[src/rtl/subtrator_placar_pkg.sv]
// subtrator_placar_pkg: shared FSM state type and default widths for the serial score subtractor.
// Rev 1.0
`default_nettype none

package subtrator_placar_pkg;

  localparam int SCORE_W_DEF = 7;
  localparam int AMT_W_DEF   = 2;

  typedef enum logic [1:0] {
    IDLE = 2'd0,
    CALC = 2'd1,
    DONE = 2'd2
  } state_t;

endpackage

`default_nettype wire

[src/rtl/subtrator_placar_subtrator1bt.sv]
// subtrator1bt: single-bit full subtractor (D = A - B - Bin, Bout = borrow out).
// Rev 1.0
`default_nettype none

module subtrator1bt
  import subtrator_placar_pkg::*;
(
  input  logic A,
  input  logic B,
  input  logic Bin,
  output logic D,
  output logic Bout
);

  assign D    = A ^ B ^ Bin;
  assign Bout = (~A & B) | (~A & Bin) | (B & Bin);

endmodule

`default_nettype wire

[src/rtl/subtrator_placar.sv]
// subtrator_placar: bit-serial score subtractor, one bit per cycle, LSB first.
// Macro UNDERFLOW_SAT_EN clamps an underflowing result to 0 instead of wrapping. Rev 1.0
`default_nettype none

module subtrator_placar
  import subtrator_placar_pkg::*;
#(
  parameter int SCORE_W = SCORE_W_DEF,
  parameter int AMT_W   = AMT_W_DEF
) (
  input  logic               clk,
  input  logic               rst_n,
  input  logic               load,
  input  logic [SCORE_W-1:0] load_val,
  input  logic               start,
  input  logic [AMT_W-1:0]   B,
  output logic [SCORE_W-1:0] S,
  output logic               busy,
  output logic               done,
  output logic               Bout
);

  localparam int IDX_W = (SCORE_W > 1) ? $clog2(SCORE_W) : 1;
  localparam logic [IDX_W-1:0] LAST_IDX = IDX_W'(SCORE_W - 1);

  state_t             r_state;
  logic [SCORE_W-1:0] r_s;
  logic [SCORE_W-1:0] r_a;
  logic [SCORE_W-1:0] r_opnd;
  logic [SCORE_W-1:0] r_res;
  logic [IDX_W-1:0]   r_idx;
  logic               r_borrow;
  logic               r_busy;
  logic               r_done;
  logic               r_bout;

  logic w_d;
  logic w_bout;

  // One full subtractor shared across all bit positions via the shift registers.
  subtrator1bt u_sub (
    .A    (r_a[0]),
    .B    (r_opnd[0]),
    .Bin  (r_borrow),
    .D    (w_d),
    .Bout (w_bout)
  );

  always_ff @(posedge clk or negedge rst_n) begin
    if (!rst_n) begin
      r_state  <= IDLE;
      r_s      <= '0;
      r_a      <= '0;
      r_opnd   <= '0;
      r_res    <= '0;
      r_idx    <= '0;
      r_borrow <= 1'b0;
      r_busy   <= 1'b0;
      r_done   <= 1'b0;
      r_bout   <= 1'b0;
    end else begin
      r_done <= 1'b0;
      case (r_state)
        IDLE: begin
          if (load) begin
            r_s    <= load_val;
            r_bout <= 1'b0;
          end else if (start && !r_busy) begin
            r_opnd   <= SCORE_W'(B);
            r_a      <= r_s;
            r_borrow <= 1'b0;
            r_idx    <= '0;
            r_busy   <= 1'b1;
            r_state  <= CALC;
          end
        end
        CALC: begin
          r_res    <= {w_d, r_res[SCORE_W-1:1]};
          r_a      <= r_a >> 1;
          r_opnd   <= r_opnd >> 1;
          r_borrow <= w_bout;
          r_idx    <= r_idx + IDX_W'(1);
          if (r_idx == LAST_IDX) begin
            r_state <= DONE;
          end
        end
        DONE: begin
`ifdef UNDERFLOW_SAT_EN
          r_s <= r_borrow ? '0 : r_res;
`else
          r_s <= r_res;
`endif
          r_bout  <= r_borrow;
          r_done  <= 1'b1;
          r_busy  <= 1'b0;
          r_state <= IDLE;
        end
        default: begin
          r_busy  <= 1'b0;
          r_state <= IDLE;
        end
      endcase
    end
  end

  assign S    = r_s;
  assign busy = r_busy;
  assign done = r_done;
  assign Bout = r_bout;

endmodule

`default_nettype wire

[config.mk]
export PLATFORM = ihp-sg13g2
export DESIGN_NAME = subtrator_placar
export DESIGN_NICKNAME = d
export VERILOG_FILES = /design/src/rtl/subtrator_placar_pkg.sv /design/src/rtl/subtrator_placar_subtrator1bt.sv /design/src/rtl/subtrator_placar.sv
export SDC_FILE = /design/constraint.sdc
export NUM_CORES = 1
export LEC_CHECK = 0
export ABC_AREA = 1
export BUFFER_PORTS_ARGS = -buffer_cell sg13g2_buf_2
export CAP_MARGIN = 20
export CORE_MARGIN = 20
export CORE_UTILIZATION = 51
export DETAILED_ROUTE_END_ITERATION = 10
export PLACE_DENSITY = 0.84
export SYNTH_ARGS = -nofsm -noshare
export SYNTH_HDL_FRONTEND = slang
export SYNTH_SLANG_ARGS = --single-unit
[constraint.sdc]
create_clock -name clk -period 0.8 [get_ports clk]
set_input_delay 0.16 -clock clk [delete_from_list [all_inputs] [get_ports clk]]
set_output_delay 0.16 -clock clk [all_outputs]
set_load 0.02 [all_outputs]
; After elaboration in Yosys (flattened, before gate mapping)
; Index checks and enable logic that the tools add are counted.
; Widths: inputs -> output; s select.
[totals]
regBits = 37
out_inout_bits = 10
wordCells = 60
[classes]
add_sub_neg = 1
eq_ne = 7
muxes = 24
bitwise = 9
n_reduce_logical = 9
[op_table]
columns = op, n
row1 = $pmux 7 s2, 3
row2 = $mux 7, 5
row3 = $reduce_and 3->1, 3
row4 = $ne 2x2->1 const B, 4
row5 = $mux 1, 6
row6 = $mux 2, 3
row7 = $mux 3, 2
row8 = $pmux 1 s2, 3
row9 = $pmux 3 s2, 1
row10 = $pmux 2 s2, 1
row11 = $reduce_bool 2->1, 2
row12 = $add 3x1->3 const B, 1
row13 = $and 1x1->1, 3
row14 = $eq 3x3->1 const B, 1
row15 = $eq 2x1->1 const B, 1
row16 = $eq 2x2->1 const B, 1
row17 = $logic_not 2->1, 1
row18 = $not 1->1, 2
row19 = $or 1x1->1, 2
row20 = $reduce_and 2->1, 1
row21 = $xor 1x1->1, 2
row22 = $logic_and 1x1->1, 1
row23 = $logic_not 1->1, 1

; Logic depth before layout (Yosys ltp)
; Gate-level depths: netlist of run 1.
[depth]
depth_word = 5
mapped_depth = 7
mapped_depth_nobuf = 6

; Modules after synthesis
; A second synthesis of run 1 with hierarchy kept.
[hier_totals]
cells_unflattened = 196
area_unflattened_um2 = 2915.7
[by_module_without_submodules]
columns = mod, n_inst, cells_each, area_each_um2, seq_area_each_um2
row1 = subtrator_placar, 1, 184, 2819.6, 1567.6
row2 = subtrator1bt, 1, 12, 96.2, 0.0

; Worst setup path after synthesis of run 1
; OpenSTA, ideal clock, no wires.
[synth_path]
path_type = reg-to-reg
start = register r_state[1]
end = register r_a[5]
setup_ns = 0.120
arrival_time_ns = 0.678
required_time_ns = 0.680
setup_slack_ns = 0.002
path_stages_with_launch = 7
n_path_buf = 1
synth_period_minus_slack_ns = 0.798
cell_sequence = dfrbpq_1 nor2_2 nand3_1 buf_4 nand2_2 nand2_1 nand2_1
[synth_between]
elab_chain_len = 3
[synth_lines]
columns = item, line
row1 = from (decl), subtrator_placar.sv:26  ; state_t r_state;
row2 = from (signal assigned), subtrator_placar.sv:51  ; r_state <= IDLE;
row3 = from (signal assigned), subtrator_placar.sv:74  ; r_state <= CALC;
row4 = from (signal assigned), subtrator_placar.sv:84  ; r_state <= DONE;
row5 = $eq 2x1->1 or $logic_not 2->1 (tied branches), subtrator_placar.sv:63  ; case (r_state)
row6 = $reduce_bool 2->1 (no source line) or $ne 2x2->1 (tied branches), --
row7 = $reduce_and 3->1 (no source line), --
row8 = to (signal assigned), subtrator_placar.sv:70  ; r_a <= r_s;
row9 = to (signal assigned), subtrator_placar.sv:79  ; r_a <= r_a >> 1;
row10 = to (decl), subtrator_placar.sv:28  ; logic [SCORE_W-1:0] r_a;
; Parallel ways exist; a longest one is shown, timed or not.
; A chain may end at the register's enable or synchronous reset.

; Final worst setup path of run 1
[layout_path]
start = register r_state[1]
end = register r_a[4]
; The elaborated chain is that of the path after synthesis.

==> flow_summary.html, run 1 <==
<table>
<tr><th>Metric</th><th>Value</th></tr>
<tr><th colspan="2">Worst hold path</th></tr>
<tr><td>Type of the worst min-delay path</td><td>in -&gt; reg</td></tr>
<tr><th colspan="2">STA</th></tr>
<tr><td>Final period utilization</td><td>107%</td></tr>
<tr><td>Unrepaired setup endpoints after global routing</td><td>yes</td></tr>
<tr><td>Max Clock Skew</td><td>9.42 ps</td></tr>
<tr><td>Transition time at the pin with the least slew margin</td><td>161 ps</td></tr>
<tr><td>Final-layout setup total negative slack</td><td>-394 ps</td></tr>
<tr><td>Total of endpoints with negative setup slack in the final report</td><td>15</td></tr>
<tr><td>Highest Clock Rate</td><td>1.17 GHz</td></tr>
<tr><td>Pins over their fanout limit</td><td>0</td></tr>
<tr><td>Post-Route Hold Slack</td><td>105 ps</td></tr>
<tr><td>Minimum clock period after layout</td><td>856 ps</td></tr>
<tr><td>Worst slew margin relative to its limit</td><td>93.6%</td></tr>
<tr><td>Final Hold Fails</td><td>0</td></tr>
<tr><td>Pins Over Slew Limit</td><td>0</td></tr>
<tr><td>Worst-case setup margin in the final layout</td><td>-56.5 ps</td></tr>
<tr><th colspan="2">Outcome</th></tr>
<tr><td>Failing checks</td><td>setup timing</td></tr>
<tr><td>Outcome</td><td>finished with violations</td></tr>
<tr><th colspan="2">Worst setup path</th></tr>
<tr><td>Critical-path cell with the highest stage delay</td><td>dfrbpq_2</td></tr>
<tr><td>Series of cell instances along the critical path</td><td>inv_8 &gt; nand2_2 &gt; buf_4 &gt; buf_8 &gt; o21ai_1 &gt; nand2_1 &gt; nand2_1</td></tr>
<tr><td>Cell type with the highest occurrence count on the critical path</td><td>nand2_1</td></tr>
<tr><td>Top cell family by delay on the critical path</td><td>buffers and inverters</td></tr>
<tr><td>Element type at the critical path start</td><td>flip-flop</td></tr>
<tr><td>Worst stage delay on the critical path</td><td>220 ps</td></tr>
<tr><td>CP Data Required Time</td><td>900 ps</td></tr>
<tr><td>Data arrival at the endpoint of the critical path</td><td>960 ps</td></tr>
<tr><td>Worst-path fanout max</td><td>7</td></tr>
<tr><td>Worst path bufs/invs</td><td>3</td></tr>
<tr><td>Endpoint type of the worst setup path</td><td>flip-flop</td></tr>
<tr><td>Critical path class</td><td>reg -&gt; reg</td></tr>
<tr><th colspan="2">Floorplanning</th></tr>
<tr><td>Area of the core region</td><td>0.00500 sq mm</td></tr>
<tr><td>Height of the die</td><td>114 microns</td></tr>
<tr><td>Initial Util</td><td>55.8%</td></tr>
<tr><td>Die area</td><td>0.0130 sq mm</td></tr>
<tr><td>I/O Pins</td><td>23</td></tr>
<tr><td>Number of rows created at floorplan</td><td>18</td></tr>
<tr><td>Number of well-tap cells placed</td><td>0</td></tr>
<tr><td>Horizontal die dimension</td><td>114 microns</td></tr>
<tr><th colspan="2">Yosys</th></tr>
<tr><td>Primary flip-flop cell chosen by synthesis mapping</td><td>dfrbpq_1</td></tr>
<tr><td>Area contributors post-synth</td><td>dfrbpq_1 56%, nand2_1 13%, o21ai_1 7.8%, nand3_1 6.2%, inv_1 3.9%</td></tr>
<tr><td>Synth cell count leaders</td><td>49 x nand2_1, 32 x dfrbpq_1, 24 x o21ai_1</td></tr>
<tr><td>Library cell with the highest instance count after synthesis</td><td>nand2_1</td></tr>
<tr><td>Syn Std Cell Area</td><td>0.00279 sq mm</td></tr>
<tr><td>Post-synth net total</td><td>191</td></tr>
<tr><td>Cell accounting for the most synthesized area</td><td>dfrbpq_1</td></tr>
<tr><td>Library cells used by synthesis</td><td>17</td></tr>
<tr><td>Synth top area share</td><td>56.2%</td></tr>
<tr><td>Count of synthesis-stage warnings from yosys</td><td>1</td></tr>
<tr><td>Register bit count reported by yosys</td><td>32</td></tr>
<tr><td>Part of the Yosys area used for sequential elements</td><td>56.2%</td></tr>
<tr><td>Mapped Avg Cell Area</td><td>15.7 sq um</td></tr>
<tr><td>Mapped Cells</td><td>178</td></tr>
<tr><th colspan="2">CTS</th></tr>
<tr><td>Number of clock sinks</td><td>32</td></tr>
<tr><td>Clock input transition at the sequential cells of the worst setup and hold paths</td><td>40 ps</td></tr>
<tr><td>CTS Buf Count</td><td>9</td></tr>
<tr><td>Total number of H-tree levels</td><td>3</td></tr>
<tr><td>Max Root-Sink Buffers</td><td>2</td></tr>
<tr><td>Hold buffers post-CTS</td><td>0</td></tr>
<tr><td>Root Driver</td><td>buf_4</td></tr>
<tr><td>Worst-skew pair later-pin latency</td><td>220 ps</td></tr>
<tr><td>CTS tree</td><td>done</td></tr>
<tr><th colspan="2">Cells and area</th></tr>
<tr><td>Fraction of layout cells with a size suffix above 1</td><td>26.4%</td></tr>
<tr><td>Number of filler instances in the final layout</td><td>241</td></tr>
<tr><td>Utilization after layout</td><td>67.9%</td></tr>
<tr><td>Final standard cell area without fillers</td><td>0.00339 sq mm</td></tr>
<tr><td>Non-filler instance count after layout</td><td>239</td></tr>
<tr><td>Count of inserted antenna diode cells</td><td>0</td></tr>
<tr><td>Nets</td><td>254</td></tr>
<tr><td>Area of the multi-input gates</td><td>0.00101 sq mm</td></tr>
<tr><td>Area taken by flip-flops and latches</td><td>0.00157 sq mm</td></tr>
<tr><td>Area Overhead vs Synth</td><td>21.5%</td></tr>
<tr><th colspan="2">Placed design</th></tr>
<tr><td>Post-DP HPWL</td><td>3730 microns</td></tr>
<tr><td>Post-Place Cell Area</td><td>0.00315 sq mm</td></tr>
<tr><td>Port Buffer Count</td><td>22</td></tr>
<tr><td>Final weighted congestion in routability-driven placement</td><td>0.502</td></tr>
<tr><td>Post-place setup slack</td><td>-98.0 ps</td></tr>
<tr><td>Placed Cells</td><td>224</td></tr>
<tr><th colspan="2">GRT</th></tr>
<tr><td>Vias in the first global route</td><td>1,294</td></tr>
<tr><td>Pin count of the biggest net entering global routing</td><td>9</td></tr>
<tr><td>Gr ovfl total</td><td>0</td></tr>
<tr><td>First-pass GRT wire length</td><td>7630 microns</td></tr>
<tr><td>Antenna violations before repair</td><td>0</td></tr>
<tr><td>GR Util All Layers</td><td>5.65%</td></tr>
<tr><th colspan="2">Routing</th></tr>
<tr><td>Per-cell routed wire length</td><td>20.8 microns</td></tr>
<tr><td>Wire length after detailed routing</td><td>4970 microns</td></tr>
<tr><td>Length of routed Metal4 wiring</td><td>147 microns</td></tr>
<tr><td>Routed length on Metal2</td><td>2610 microns</td></tr>
<tr><td>DR iter-0 viols</td><td>116</td></tr>
<tr><td>Metal3 routed wirelength</td><td>2210 microns</td></tr>
<tr><td>Via density</td><td>5.49</td></tr>
<tr><td>Length of the first detailed-routing pass in iterations</td><td>4</td></tr>
<tr><td>Remaining antenna violation count after routing</td><td>0</td></tr>
<tr><td>Count of unresolved DRC violations after routing</td><td>0</td></tr>
<tr><td>Vias after detailed routing</td><td>1,312</td></tr>
<tr><td>Highest routed layer</td><td>Metal4</td></tr>
<tr><th colspan="2">Job</th></tr>
<tr><td>Number of maximum-capacitance violations</td><td>0</td></tr>
<tr><th colspan="2">Power</th></tr>
<tr><td>PD cells</td><td>1810 mW/mm^2</td></tr>
<tr><td>Reported leakage power</td><td>122 nW</td></tr>
<tr><td>Final Power</td><td>6.15 mW</td></tr>
<tr><td>Worst VDD drop</td><td>27,400 uV</td></tr>
</table>
## sequential cells by signal, indices dropped and copies added (netlist names)
register	count
done	1
Bout	1
r_state	2
S	7
r_res	7
busy	1
r_opnd	2
r_idx	3
r_a	7
r_borrow	1
## worst min-delay path, delay by kind of cell
family / cells / cell delay (ps)
and+or+nand+nor: 2 / 60
buffers and inverters: 1 / 60
## cell families (layout without fill, tap and decap cells)
kind of cell,Yosys count,count (layout),share of synthesized area [%]
multiplexers,1,1,0.650
buffers and inverters,28,89,8.39
XOR/XNOR,1,1,0.520
AND/OR/NAND/NOR,87,87,24.8
AO/OA/AOI/OAI,29,29,9.43
flip-flops,32,32,56.2
## metal layers
layer	GRT usage, %	up-vias
Metal5	0	-
Metal1	-	716
Metal4	0	0
Metal3	8.86	25
Metal2	14.4	571
## path summary, 6_finish.rpt
kind	from	endpoint	slack (ps)	cells past startpoint
max reg2reg	r_state[1]	r_a[4]	-60	7
max in group asynchronous	rst_n	r_res[2]	400	2
min in group asynchronous	rst_n	r_state[1]	160	1
min	B[1]	r_opnd[1]	100	3
min reg2reg	Bout	Bout	300	2
max	r_state[1]	r_a[4]	-60	7
## report_power, final
part           internal (mW)  switching, mW
clock network          0.410          0.353
logic                  0.861           1.12
registers               3.12          0.286
## cell type report
type,instances,share of cell area (%)
repair buffers,58,15.9
multi-input cells,118,29.7
clock buffers,9,3.85
inverters,22,4.12
flip-flops and latches,32,46.3
## placed cells by master, fill, tap and decap left out
master / netlist / routed
buf_1: 0 / 20
nand2_2: 3 / 7
inv_2: 1 / 1
xnor2_1: 1 / 1
nor2_2: 3 / 3
inv_1: 20 / 19
dfrbpq_1: 32 / 30
nor2_1: 10 / 10
buf_2: 1 / 32
a21oi_2: 0 / 1
buf_8: 2 / 2
nand3_1: 19 / 19
nand2_1: 49 / 45
a21oi_1: 5 / 4
inv_4: 0 / 1
o21ai_1: 24 / 24
nand2b_1: 3 / 3
dfrbpq_2: 0 / 2
inv_8: 1 / 1
mux2_1: 1 / 1
buf_4: 3 / 13
## repair_timing
| item | 4_1_cts | 5_1_grt |
|---|---|---|
| endpoints found under the setup margin | 30 | 29 |
| resized for setup | 5 | 8 |
| setup buffers | 1 | 5 |
| pin swaps | 4 | 2 |
Power figures use the tool's default switching activity.
==> run 2: changes to the inputs <==
- ABC_CLOCK_PERIOD_IN_PS: default -> 800
- CORE_UTILIZATION: 51 -> 40
- PLACE_DENSITY: 0.84 -> 0.7
==> flow_summary.html, run 2 (same netlist as run 1, synthesis figures left out) <==
<table>
<tr><th>Metric</th><th>Value</th></tr>
<tr><th colspan="2">Outcome</th></tr>
<tr><td>Outcome</td><td>finished with violations (unchanged)</td></tr>
<tr><td>Failing checks</td><td>setup timing (unchanged)</td></tr>
<tr><th colspan="2">Floorplanning</th></tr>
<tr><td>Horizontal die dimension</td><td>124 microns (was 114 microns)</td></tr>
<tr><td>I/O Pins</td><td>23 (unchanged)</td></tr>
<tr><td>Area of the core region</td><td>0.00659 sq mm (was 0.00500 sq mm)</td></tr>
<tr><td>Number of rows created at floorplan</td><td>21 (was 18)</td></tr>
<tr><td>Initial Util</td><td>42.3% (was 55.8%)</td></tr>
<tr><td>Die area</td><td>0.0153 sq mm (was 0.0130 sq mm)</td></tr>
<tr><td>Number of well-tap cells placed</td><td>0 (unchanged)</td></tr>
<tr><td>Height of the die</td><td>124 microns (was 114 microns)</td></tr>
<tr><th colspan="2">CTS</th></tr>
<tr><td>Root Driver</td><td>buf_4 (unchanged)</td></tr>
<tr><td>Clock input transition at the sequential cells of the worst setup and hold paths</td><td>40 ps (about the same)</td></tr>
<tr><td>Total number of H-tree levels</td><td>3 (unchanged)</td></tr>
<tr><td>CTS Buf Count</td><td>9 (unchanged)</td></tr>
<tr><td>Max Root-Sink Buffers</td><td>2 (unchanged)</td></tr>
<tr><td>Hold buffers post-CTS</td><td>0 (unchanged)</td></tr>
<tr><td>Number of clock sinks</td><td>32 (unchanged)</td></tr>
<tr><td>CTS tree</td><td>done (unchanged)</td></tr>
<tr><td>Worst-skew pair later-pin latency</td><td>230 ps (was 220 ps)</td></tr>
<tr><th colspan="2">Worst setup path</th></tr>
<tr><td>Worst stage delay on the critical path</td><td>210 ps (was 220 ps)</td></tr>
<tr><td>Register-to-Register Setup Slack</td><td>-70 ps (was -60 ps)</td></tr>
<tr><td>Cell type with the highest occurrence count on the critical path</td><td>buf_8 (was nand2_1)</td></tr>
<tr><td>Critical path class</td><td>reg -&gt; reg (unchanged)</td></tr>
<tr><td>Critical-path cell with the highest stage delay</td><td>dfrbpq_2 (unchanged)</td></tr>
<tr><td>Startpoint of the worst register-to-register path</td><td>r_state[1] (unchanged)</td></tr>
<tr><td>Series of cell instances along the critical path</td><td>buf_8 &gt; inv_8 &gt; nand2_2 &gt; buf_8 &gt; buf_8 &gt; a21oi_2 &gt; nand2_1 &gt; nand2_1 (was inv_8 &gt; nand2_2 &gt; buf_4 &gt; buf_8 &gt; o21ai_1 &gt; nand2_1 &gt; nand2_1)</td></tr>
<tr><td>Capturing point of the worst reg2reg path</td><td>r_borrow (was r_a[4])</td></tr>
<tr><td>CP Data Required Time</td><td>910 ps (was 900 ps)</td></tr>
<tr><td>Endpoint type of the worst setup path</td><td>flip-flop (unchanged)</td></tr>
<tr><td>Element type at the critical path start</td><td>flip-flop (unchanged)</td></tr>
<tr><td>Data arrival at the endpoint of the critical path</td><td>980 ps (was 960 ps)</td></tr>
<tr><td>Worst-path fanout max</td><td>7 (unchanged)</td></tr>
<tr><td>Path depth of the worst reg2reg path</td><td>8 (was 7)</td></tr>
<tr><th colspan="2">GRT</th></tr>
<tr><td>Pin count of the biggest net entering global routing</td><td>9 (unchanged)</td></tr>
<tr><td>Vias in the first global route</td><td>1,331 (was 1,294)</td></tr>
<tr><td>Gr ovfl total</td><td>0 (unchanged)</td></tr>
<tr><td>GR Util All Layers</td><td>4.95% (was 5.65%)</td></tr>
<tr><td>First-pass GRT wire length</td><td>8140 microns (was 7630 microns)</td></tr>
<tr><td>Antenna violations before repair</td><td>0 (unchanged)</td></tr>
<tr><th colspan="2">Power</th></tr>
<tr><td>Reported leakage power</td><td>213 nW (was 122 nW)</td></tr>
<tr><td>Worst VDD drop</td><td>23,800 uV (was 27,400 uV)</td></tr>
<tr><td>PD cells</td><td>1840 mW/mm^2 (was 1810 mW/mm^2)</td></tr>
<tr><td>Final Power</td><td>6.44 mW (was 6.15 mW)</td></tr>
<tr><th colspan="2">Routing</th></tr>
<tr><td>Count of unresolved DRC violations after routing</td><td>0 (unchanged)</td></tr>
<tr><td>Per-cell routed wire length</td><td>21.5 microns (was 20.8 microns)</td></tr>
<tr><td>Wire length after detailed routing</td><td>5020 microns (was 4970 microns)</td></tr>
<tr><td>Routed length on Metal2</td><td>2630 microns (was 2610 microns)</td></tr>
<tr><td>Vias after detailed routing</td><td>1,296 (was 1,312)</td></tr>
<tr><td>Remaining antenna violation count after routing</td><td>0 (unchanged)</td></tr>
<tr><td>Via density</td><td>5.56 (was 5.49)</td></tr>
<tr><td>Metal3 routed wirelength</td><td>2320 microns (was 2210 microns)</td></tr>
<tr><td>DR iter-0 viols</td><td>43 (was 116)</td></tr>
<tr><td>Length of the first detailed-routing pass in iterations</td><td>4 (unchanged)</td></tr>
<tr><td>Length of routed Metal4 wiring</td><td>61 microns (was 147 microns)</td></tr>
<tr><th colspan="2">STA</th></tr>
<tr><td>Highest Clock Rate</td><td>1.15 GHz (was 1.17 GHz)</td></tr>
<tr><td>Minimum clock period after layout</td><td>870 ps (was 856 ps)</td></tr>
<tr><td>Final period utilization</td><td>109% (was 107%)</td></tr>
<tr><td>Pins over their fanout limit</td><td>0 (unchanged)</td></tr>
<tr><td>Unrepaired setup endpoints after global routing</td><td>yes (unchanged)</td></tr>
<tr><td>Total of endpoints with negative setup slack in the final report</td><td>23 (was 15)</td></tr>
<tr><td>Worst-case setup margin in the final layout</td><td>-70.2 ps (was -56.5 ps)</td></tr>
<tr><td>Worst slew margin relative to its limit</td><td>94.4% (was 93.6%)</td></tr>
<tr><td>Transition time at the pin with the least slew margin</td><td>141 ps (was 161 ps)</td></tr>
<tr><td>Final Hold Fails</td><td>0 (unchanged)</td></tr>
<tr><td>Pins Over Slew Limit</td><td>0 (unchanged)</td></tr>
<tr><td>Max Clock Skew</td><td>4.22 ps (was 9.42 ps)</td></tr>
<tr><th colspan="2">Cells and area</th></tr>
<tr><td>Area Overhead vs Synth</td><td>25.6% (was 21.5%)</td></tr>
<tr><td>Fraction of layout cells with a size suffix above 1</td><td>32.6% (was 26.4%)</td></tr>
<tr><td>Commonest non-fill, non-tap cells in the layout</td><td>40 x nand2_1, 31 x dfrbpq_1, 29 x buf_2, 24 x o21ai_1, 19 x nand3_1 (was 45 x nand2_1, 32 x buf_2, 30 x dfrbpq_1, 24 x o21ai_1, 20 x buf_1)</td></tr>
<tr><td>Most common cell after layout, fill and taps aside</td><td>nand2_1 (unchanged)</td></tr>
<tr><td>Nets</td><td>248 (was 254)</td></tr>
<tr><td>Final standard cell area without fillers</td><td>0.00350 sq mm (was 0.00339 sq mm)</td></tr>
<tr><td>Count of inserted antenna diode cells</td><td>0 (unchanged)</td></tr>
<tr><td>Non-filler instance count after layout</td><td>233 (was 239)</td></tr>
<tr><td>Utilization after layout</td><td>53.2% (was 67.9%)</td></tr>
<tr><th colspan="2">Placed design</th></tr>
<tr><td>Port Buffer Count</td><td>22 (unchanged)</td></tr>
<tr><td>Placed Cells</td><td>219 (was 224)</td></tr>
<tr><td>Post-Place Cell Area</td><td>0.00314 sq mm (was 0.00315 sq mm)</td></tr>
<tr><td>Post-DP HPWL</td><td>3740 microns (was 3730 microns)</td></tr>
<tr><td>Final weighted congestion in routability-driven placement</td><td>0.525 (was 0.502)</td></tr>
<tr><th colspan="2">Worst hold path</th></tr>
<tr><td>Type of the worst min-delay path</td><td>in -&gt; reg (unchanged)</td></tr>
<tr><td>Worst Min Path Start</td><td>B[1] (unchanged)</td></tr>
<tr><td>Cell count of the worst hold path</td><td>3 (unchanged)</td></tr>
<tr><td>Hold Path End</td><td>r_opnd[1] (unchanged)</td></tr>
<tr><th colspan="2">Job</th></tr>
<tr><td>Number of maximum-capacitance violations</td><td>0 (unchanged)</td></tr>
</table>
[run 2: changes by cell type in the layout (fill, tap and decap cells not counted), sizes merged]
cell / delta
buf: -6
[run 2: timing repair]
item,4_1_cts,5_1_grt
pin swaps,10,7
setup endpoints to repair,29,30
setup buffers,6,1
resized for setup,20,11
[run 2: critical path: cells and delay by family (launching register included)]
| kind | cells | cell delay (ps) |
|---|---|---|
| buffers and inverters | 4 | 300 |
| flip-flops | 1 | 210 |
| AO/OA/AOI/OAI | 1 | 50 |
| AND/OR/NAND/NOR | 3 | 190 |
[run 2: where the power goes]
part           total [mW]  switching (mW)  internal, mW
registers            3.44           0.320          3.12
clock network       0.773           0.363         0.410
logic                2.23            1.15          1.08
total                6.44            1.83          4.61
[run 2: routing by layer]
| layer | track usage, % | vias up | share of wire [%] |
|---|---|---|---|
| Metal4 | 0 | 0 | 1.2 |
| Metal3 | 7.98 | 16 | 46 |
| Metal1 | - | 705 | - |
| Metal2 | 12.3 | 575 | 53 |
| Metal5 | 0 | - | 0 |
[run 2: worst max-delay path by stage]
stage                    end        from  cells after the start
floorplan             r_a[5]  r_state[1]                      6
global placement        S[3]  r_state[1]                      5
detailed placement      busy  r_state[1]                      6
CTS                 r_borrow  r_state[1]                      8
global route          r_a[1]  r_state[1]                      7
finish              r_borrow  r_state[1]                      8
[run 2: final cells by class]
type                    instances  area [sq um]
clock buffers                   9           131
fillers                       395          3090
inverters                      22           140
multi-input cells             118          1050
flip-flops and latches         32          1570
repair buffers                 52           613
[run 2: per-stage QoR]
| stage | setup slack, ps | TNS [ps] | hold slack, ps |
|---|---|---|---|
| after floorplan | 1.92 | 0 | 257 |
| after global placement | -45.3 | -555 | 286 |
| after detailed placement | -85.3 | -1270 | 285 |
| after CTS | -34.8 | -276 | 92.8 |
| after global routing | -121 | -2330 | 94.3 |
| final | -70.2 | -859 | 103 |
==> run 3: changes to the inputs <==
- ABC_CLOCK_PERIOD_IN_PS: 800 -> 900
- PLACE_DENSITY: 0.7 -> 0.67
- clock period: 0.8 -> 0.9 ns (I/O delays scaled with it)
==> flow_summary.html, run 3 (same netlist as run 1, synthesis figures left out) <==
<table>
<tr><th>Metric</th><th>Value</th></tr>
<tr><th colspan="2">Floorplanning</th></tr>
<tr><td>Horizontal die dimension</td><td>124 microns (unchanged)</td></tr>
<tr><td>Number of well-tap cells placed</td><td>0 (unchanged)</td></tr>
<tr><td>Number of rows created at floorplan</td><td>21 (unchanged)</td></tr>
<tr><td>Height of the die</td><td>124 microns (unchanged)</td></tr>
<tr><td>Initial Util</td><td>42.3% (unchanged)</td></tr>
<tr><td>I/O Pins</td><td>23 (unchanged)</td></tr>
<tr><td>Die area</td><td>0.0153 sq mm (unchanged)</td></tr>
<tr><td>Area of the core region</td><td>0.00659 sq mm (unchanged)</td></tr>
<tr><th colspan="2">STA</th></tr>
<tr><td>Transition time at the pin with the least slew margin</td><td>229 ps (was 141 ps)</td></tr>
<tr><td>Pins Over Slew Limit</td><td>0 (unchanged)</td></tr>
<tr><td>Final-layout setup total negative slack</td><td>0 ps (was -859 ps)</td></tr>
<tr><td>Unrepaired setup endpoints after global routing</td><td>no (was yes)</td></tr>
<tr><td>Total of endpoints with negative setup slack in the final report</td><td>0 (was 23)</td></tr>
<tr><td>Max Clock Skew</td><td>4.17 ps (was 4.22 ps)</td></tr>
<tr><td>Worst slew margin relative to its limit</td><td>90.9% (was 94.4%)</td></tr>
<tr><td>Final period utilization</td><td>91.0% (was 109%)</td></tr>
<tr><td>Final Hold Fails</td><td>0 (unchanged)</td></tr>
<tr><td>Highest Clock Rate</td><td>1.22 GHz (was 1.15 GHz)</td></tr>
<tr><td>Pins over their fanout limit</td><td>0 (unchanged)</td></tr>
<tr><td>Minimum clock period after layout</td><td>819 ps (was 870 ps)</td></tr>
<tr><th colspan="2">Worst setup path</th></tr>
<tr><td>Critical path class</td><td>reg -&gt; reg (unchanged)</td></tr>
<tr><td>Worst-path fanout max</td><td>5 (was 7)</td></tr>
<tr><td>Element type at the critical path start</td><td>flip-flop (unchanged)</td></tr>
<tr><td>CP Data Required Time</td><td>990 ps (was 910 ps)</td></tr>
<tr><td>Endpoint type of the worst setup path</td><td>flip-flop (unchanged)</td></tr>
<tr><td>Data arrival at the endpoint of the critical path</td><td>910 ps (was 980 ps)</td></tr>
<tr><th colspan="2">Cells and area</th></tr>
<tr><td>Final standard cell area without fillers</td><td>0.00325 sq mm (was 0.00350 sq mm)</td></tr>
<tr><td>Non-filler instance count after layout</td><td>226 (was 233)</td></tr>
<tr><td>Commonest non-fill, non-tap cells in the layout</td><td>44 x nand2_1, 30 x dfrbpq_1, 28 x buf_2, 24 x o21ai_1 (was 40 x nand2_1, 31 x dfrbpq_1, 29 x buf_2, 24 x o21ai_1, 19 x nand3_1)</td></tr>
<tr><td>Utilization after layout</td><td>49.2% (was 53.2%)</td></tr>
<tr><td>Fraction of layout cells with a size suffix above 1</td><td>24.3% (was 32.6%)</td></tr>
<tr><td>Nets</td><td>241 (was 248)</td></tr>
<tr><td>Count of inserted antenna diode cells</td><td>0 (unchanged)</td></tr>
<tr><td>Most common cell after layout, fill and taps aside</td><td>nand2_1 (unchanged)</td></tr>
<tr><td>Area Overhead vs Synth</td><td>16.3% (was 25.6%)</td></tr>
<tr><th colspan="2">CTS</th></tr>
<tr><td>Clock input transition at the sequential cells of the worst setup and hold paths</td><td>40 ps (about the same)</td></tr>
<tr><td>Max Root-Sink Buffers</td><td>2 (unchanged)</td></tr>
<tr><td>Number of clock sinks</td><td>32 (unchanged)</td></tr>
<tr><td>CTS tree</td><td>done (unchanged)</td></tr>
<tr><td>Hold buffers post-CTS</td><td>0 (unchanged)</td></tr>
<tr><td>Total number of H-tree levels</td><td>3 (unchanged)</td></tr>
<tr><td>Root Driver</td><td>buf_4 (unchanged)</td></tr>
<tr><td>CTS Buf Count</td><td>9 (unchanged)</td></tr>
<tr><td>Worst-skew pair later-pin latency</td><td>220 ps (was 230 ps)</td></tr>
<tr><th colspan="2">Power</th></tr>
<tr><td>Clock network fraction of design power</td><td>12.9% (was 12.0%)</td></tr>
<tr><td>Final Power</td><td>5.32 mW (was 6.44 mW)</td></tr>
<tr><td>Switching component of the power</td><td>1.52 mW (was 1.83 mW)</td></tr>
<tr><td>Internal Pwr Total</td><td>3.80 mW (was 4.61 mW)</td></tr>
<tr><td>Net switching share of the total power</td><td>28.6% (was 28.4%)</td></tr>
<tr><td>PD cells</td><td>1640 mW/mm^2 (was 1840 mW/mm^2)</td></tr>
<tr><td>Reported leakage power</td><td>222 nW (was 213 nW)</td></tr>
<tr><td>Relative contribution of combinational cells to total power</td><td>29.7% (was 34.6%)</td></tr>
<tr><td>Worst VDD drop</td><td>20,200 uV (was 23,800 uV)</td></tr>
<tr><td>Sequential power share</td><td>57.4% (was 53.4%)</td></tr>
<tr><th colspan="2">GRT</th></tr>
<tr><td>Pin count of the biggest net entering global routing</td><td>9 (unchanged)</td></tr>
<tr><td>Vias in the first global route</td><td>1,279 (was 1,331)</td></tr>
<tr><td>First-pass GRT wire length</td><td>7960 microns (was 8140 microns)</td></tr>
<tr><td>GR Util All Layers</td><td>4.79% (was 4.95%)</td></tr>
<tr><td>Gr ovfl total</td><td>0 (unchanged)</td></tr>
<tr><td>Antenna violations before repair</td><td>0 (unchanged)</td></tr>
<tr><th colspan="2">Routing</th></tr>
<tr><td>Per-cell routed wire length</td><td>21.8 microns (was 21.5 microns)</td></tr>
<tr><td>Remaining antenna violation count after routing</td><td>0 (unchanged)</td></tr>
<tr><td>Count of unresolved DRC violations after routing</td><td>0 (unchanged)</td></tr>
<tr><td>Vias after detailed routing</td><td>1,263 (was 1,296)</td></tr>
<tr><td>Via density</td><td>5.59 (was 5.56)</td></tr>
<tr><td>Length of the first detailed-routing pass in iterations</td><td>4 (unchanged)</td></tr>
<tr><td>DR iter-0 viols</td><td>27 (was 43)</td></tr>
<tr><td>Wire length after detailed routing</td><td>4930 microns (was 5020 microns)</td></tr>
<tr><th colspan="2">Placed design</th></tr>
<tr><td>Final weighted congestion in routability-driven placement</td><td>0.532 (was 0.525)</td></tr>
<tr><td>Port Buffer Count</td><td>22 (unchanged)</td></tr>
<tr><td>Placed Cells</td><td>214 (was 219)</td></tr>
<tr><td>Post-DP HPWL</td><td>3720 microns (was 3740 microns)</td></tr>
<tr><td>Post-Place Cell Area</td><td>0.00307 sq mm (was 0.00314 sq mm)</td></tr>
<tr><th colspan="2">Job</th></tr>
<tr><td>Number of maximum-capacitance violations</td><td>0 (unchanged)</td></tr>
<tr><th colspan="2">Outcome</th></tr>
<tr><td>Outcome</td><td>finished, final reports clean (was finished with violations)</td></tr>
<tr><th colspan="2">Worst hold path</th></tr>
<tr><td>Type of the worst min-delay path</td><td>in -&gt; reg (unchanged)</td></tr>
</table>
## run 3: power by group through the flow
stage / clock network, mW / registers (mW) / logic, mW
finish: 0.687 / 3.05 / 1.58
global route: 0.757 / 3.11 / 1.78
global placement: 0 / 3.07 / 1.48
detailed placement: 0 / 3.07 / 1.51
floorplan: 0 / 3.08 / 0.997
CTS: 0.707 / 3.05 / 1.54
## run 3: repair_timing
item                                   CTS  global route
pin swaps                                1             3
setup buffers                            2             3
gates resized for setup                  1             7
setup endpoints to repair                5            14
endpoints found under the hold margin    0             0
cloned                                   0             0
## run 3: layer usage
| layer | share of wire (%) | routed length [microns] | up-vias | track usage, % |
|---|---|---|---|---|
| Metal2 | 51 | 2500 | 553 | 11.6 |
| Metal1 | - | - | 692 | - |
| Metal3 | 47 | 2320 | 18 | 7.98 |
| Metal5 | 0 | 0 | - | 0 |
| Metal4 | 2.1 | 102 | 0 | 0 |
## run 3: path summary, 6_finish.rpt
check                      startpoint        end  slack, ps  cells past startpoint
setup reg to reg           r_state[1]       S[2]         80                      5
setup / recovery           r_state[1]       S[2]         80                      5
hold / removal                   B[1]  r_opnd[1]        120                      3
max in group asynchronous       rst_n   r_res[2]        420                      2
hold reg to reg              r_res[4]   r_res[4]        290                      2
min in group asynchronous       rst_n   r_idx[2]        180                      1
## run 3: final cells by class
type / instances / area [sq um]
Clock buffer: 9 / 131
Multi-Input combinational cell: 118 / 1010
Inverter: 22 / 136
Timing Repair Buffer: 45 / 401
Sequential cell: 32 / 1570
Fill cell: 403 / 3350
## run 3: per-stage QoR
step / setup slack [ps] / hold WS [ps]
finish: 80.6 / 117
detailed placement: -23.9 / 286
CTS: 9.68 / 110
floorplan: 102 / 268
global placement: -5.60 / 283
global route: 0.525 / 107
## run 3: critical path, cell delays in order (launching register included)
cell and delay, ps:
dfrbpq_2 230, nor2_2 60, nor2_2 110, buf_2 140
o21ai_1 70, o21ai_1 90
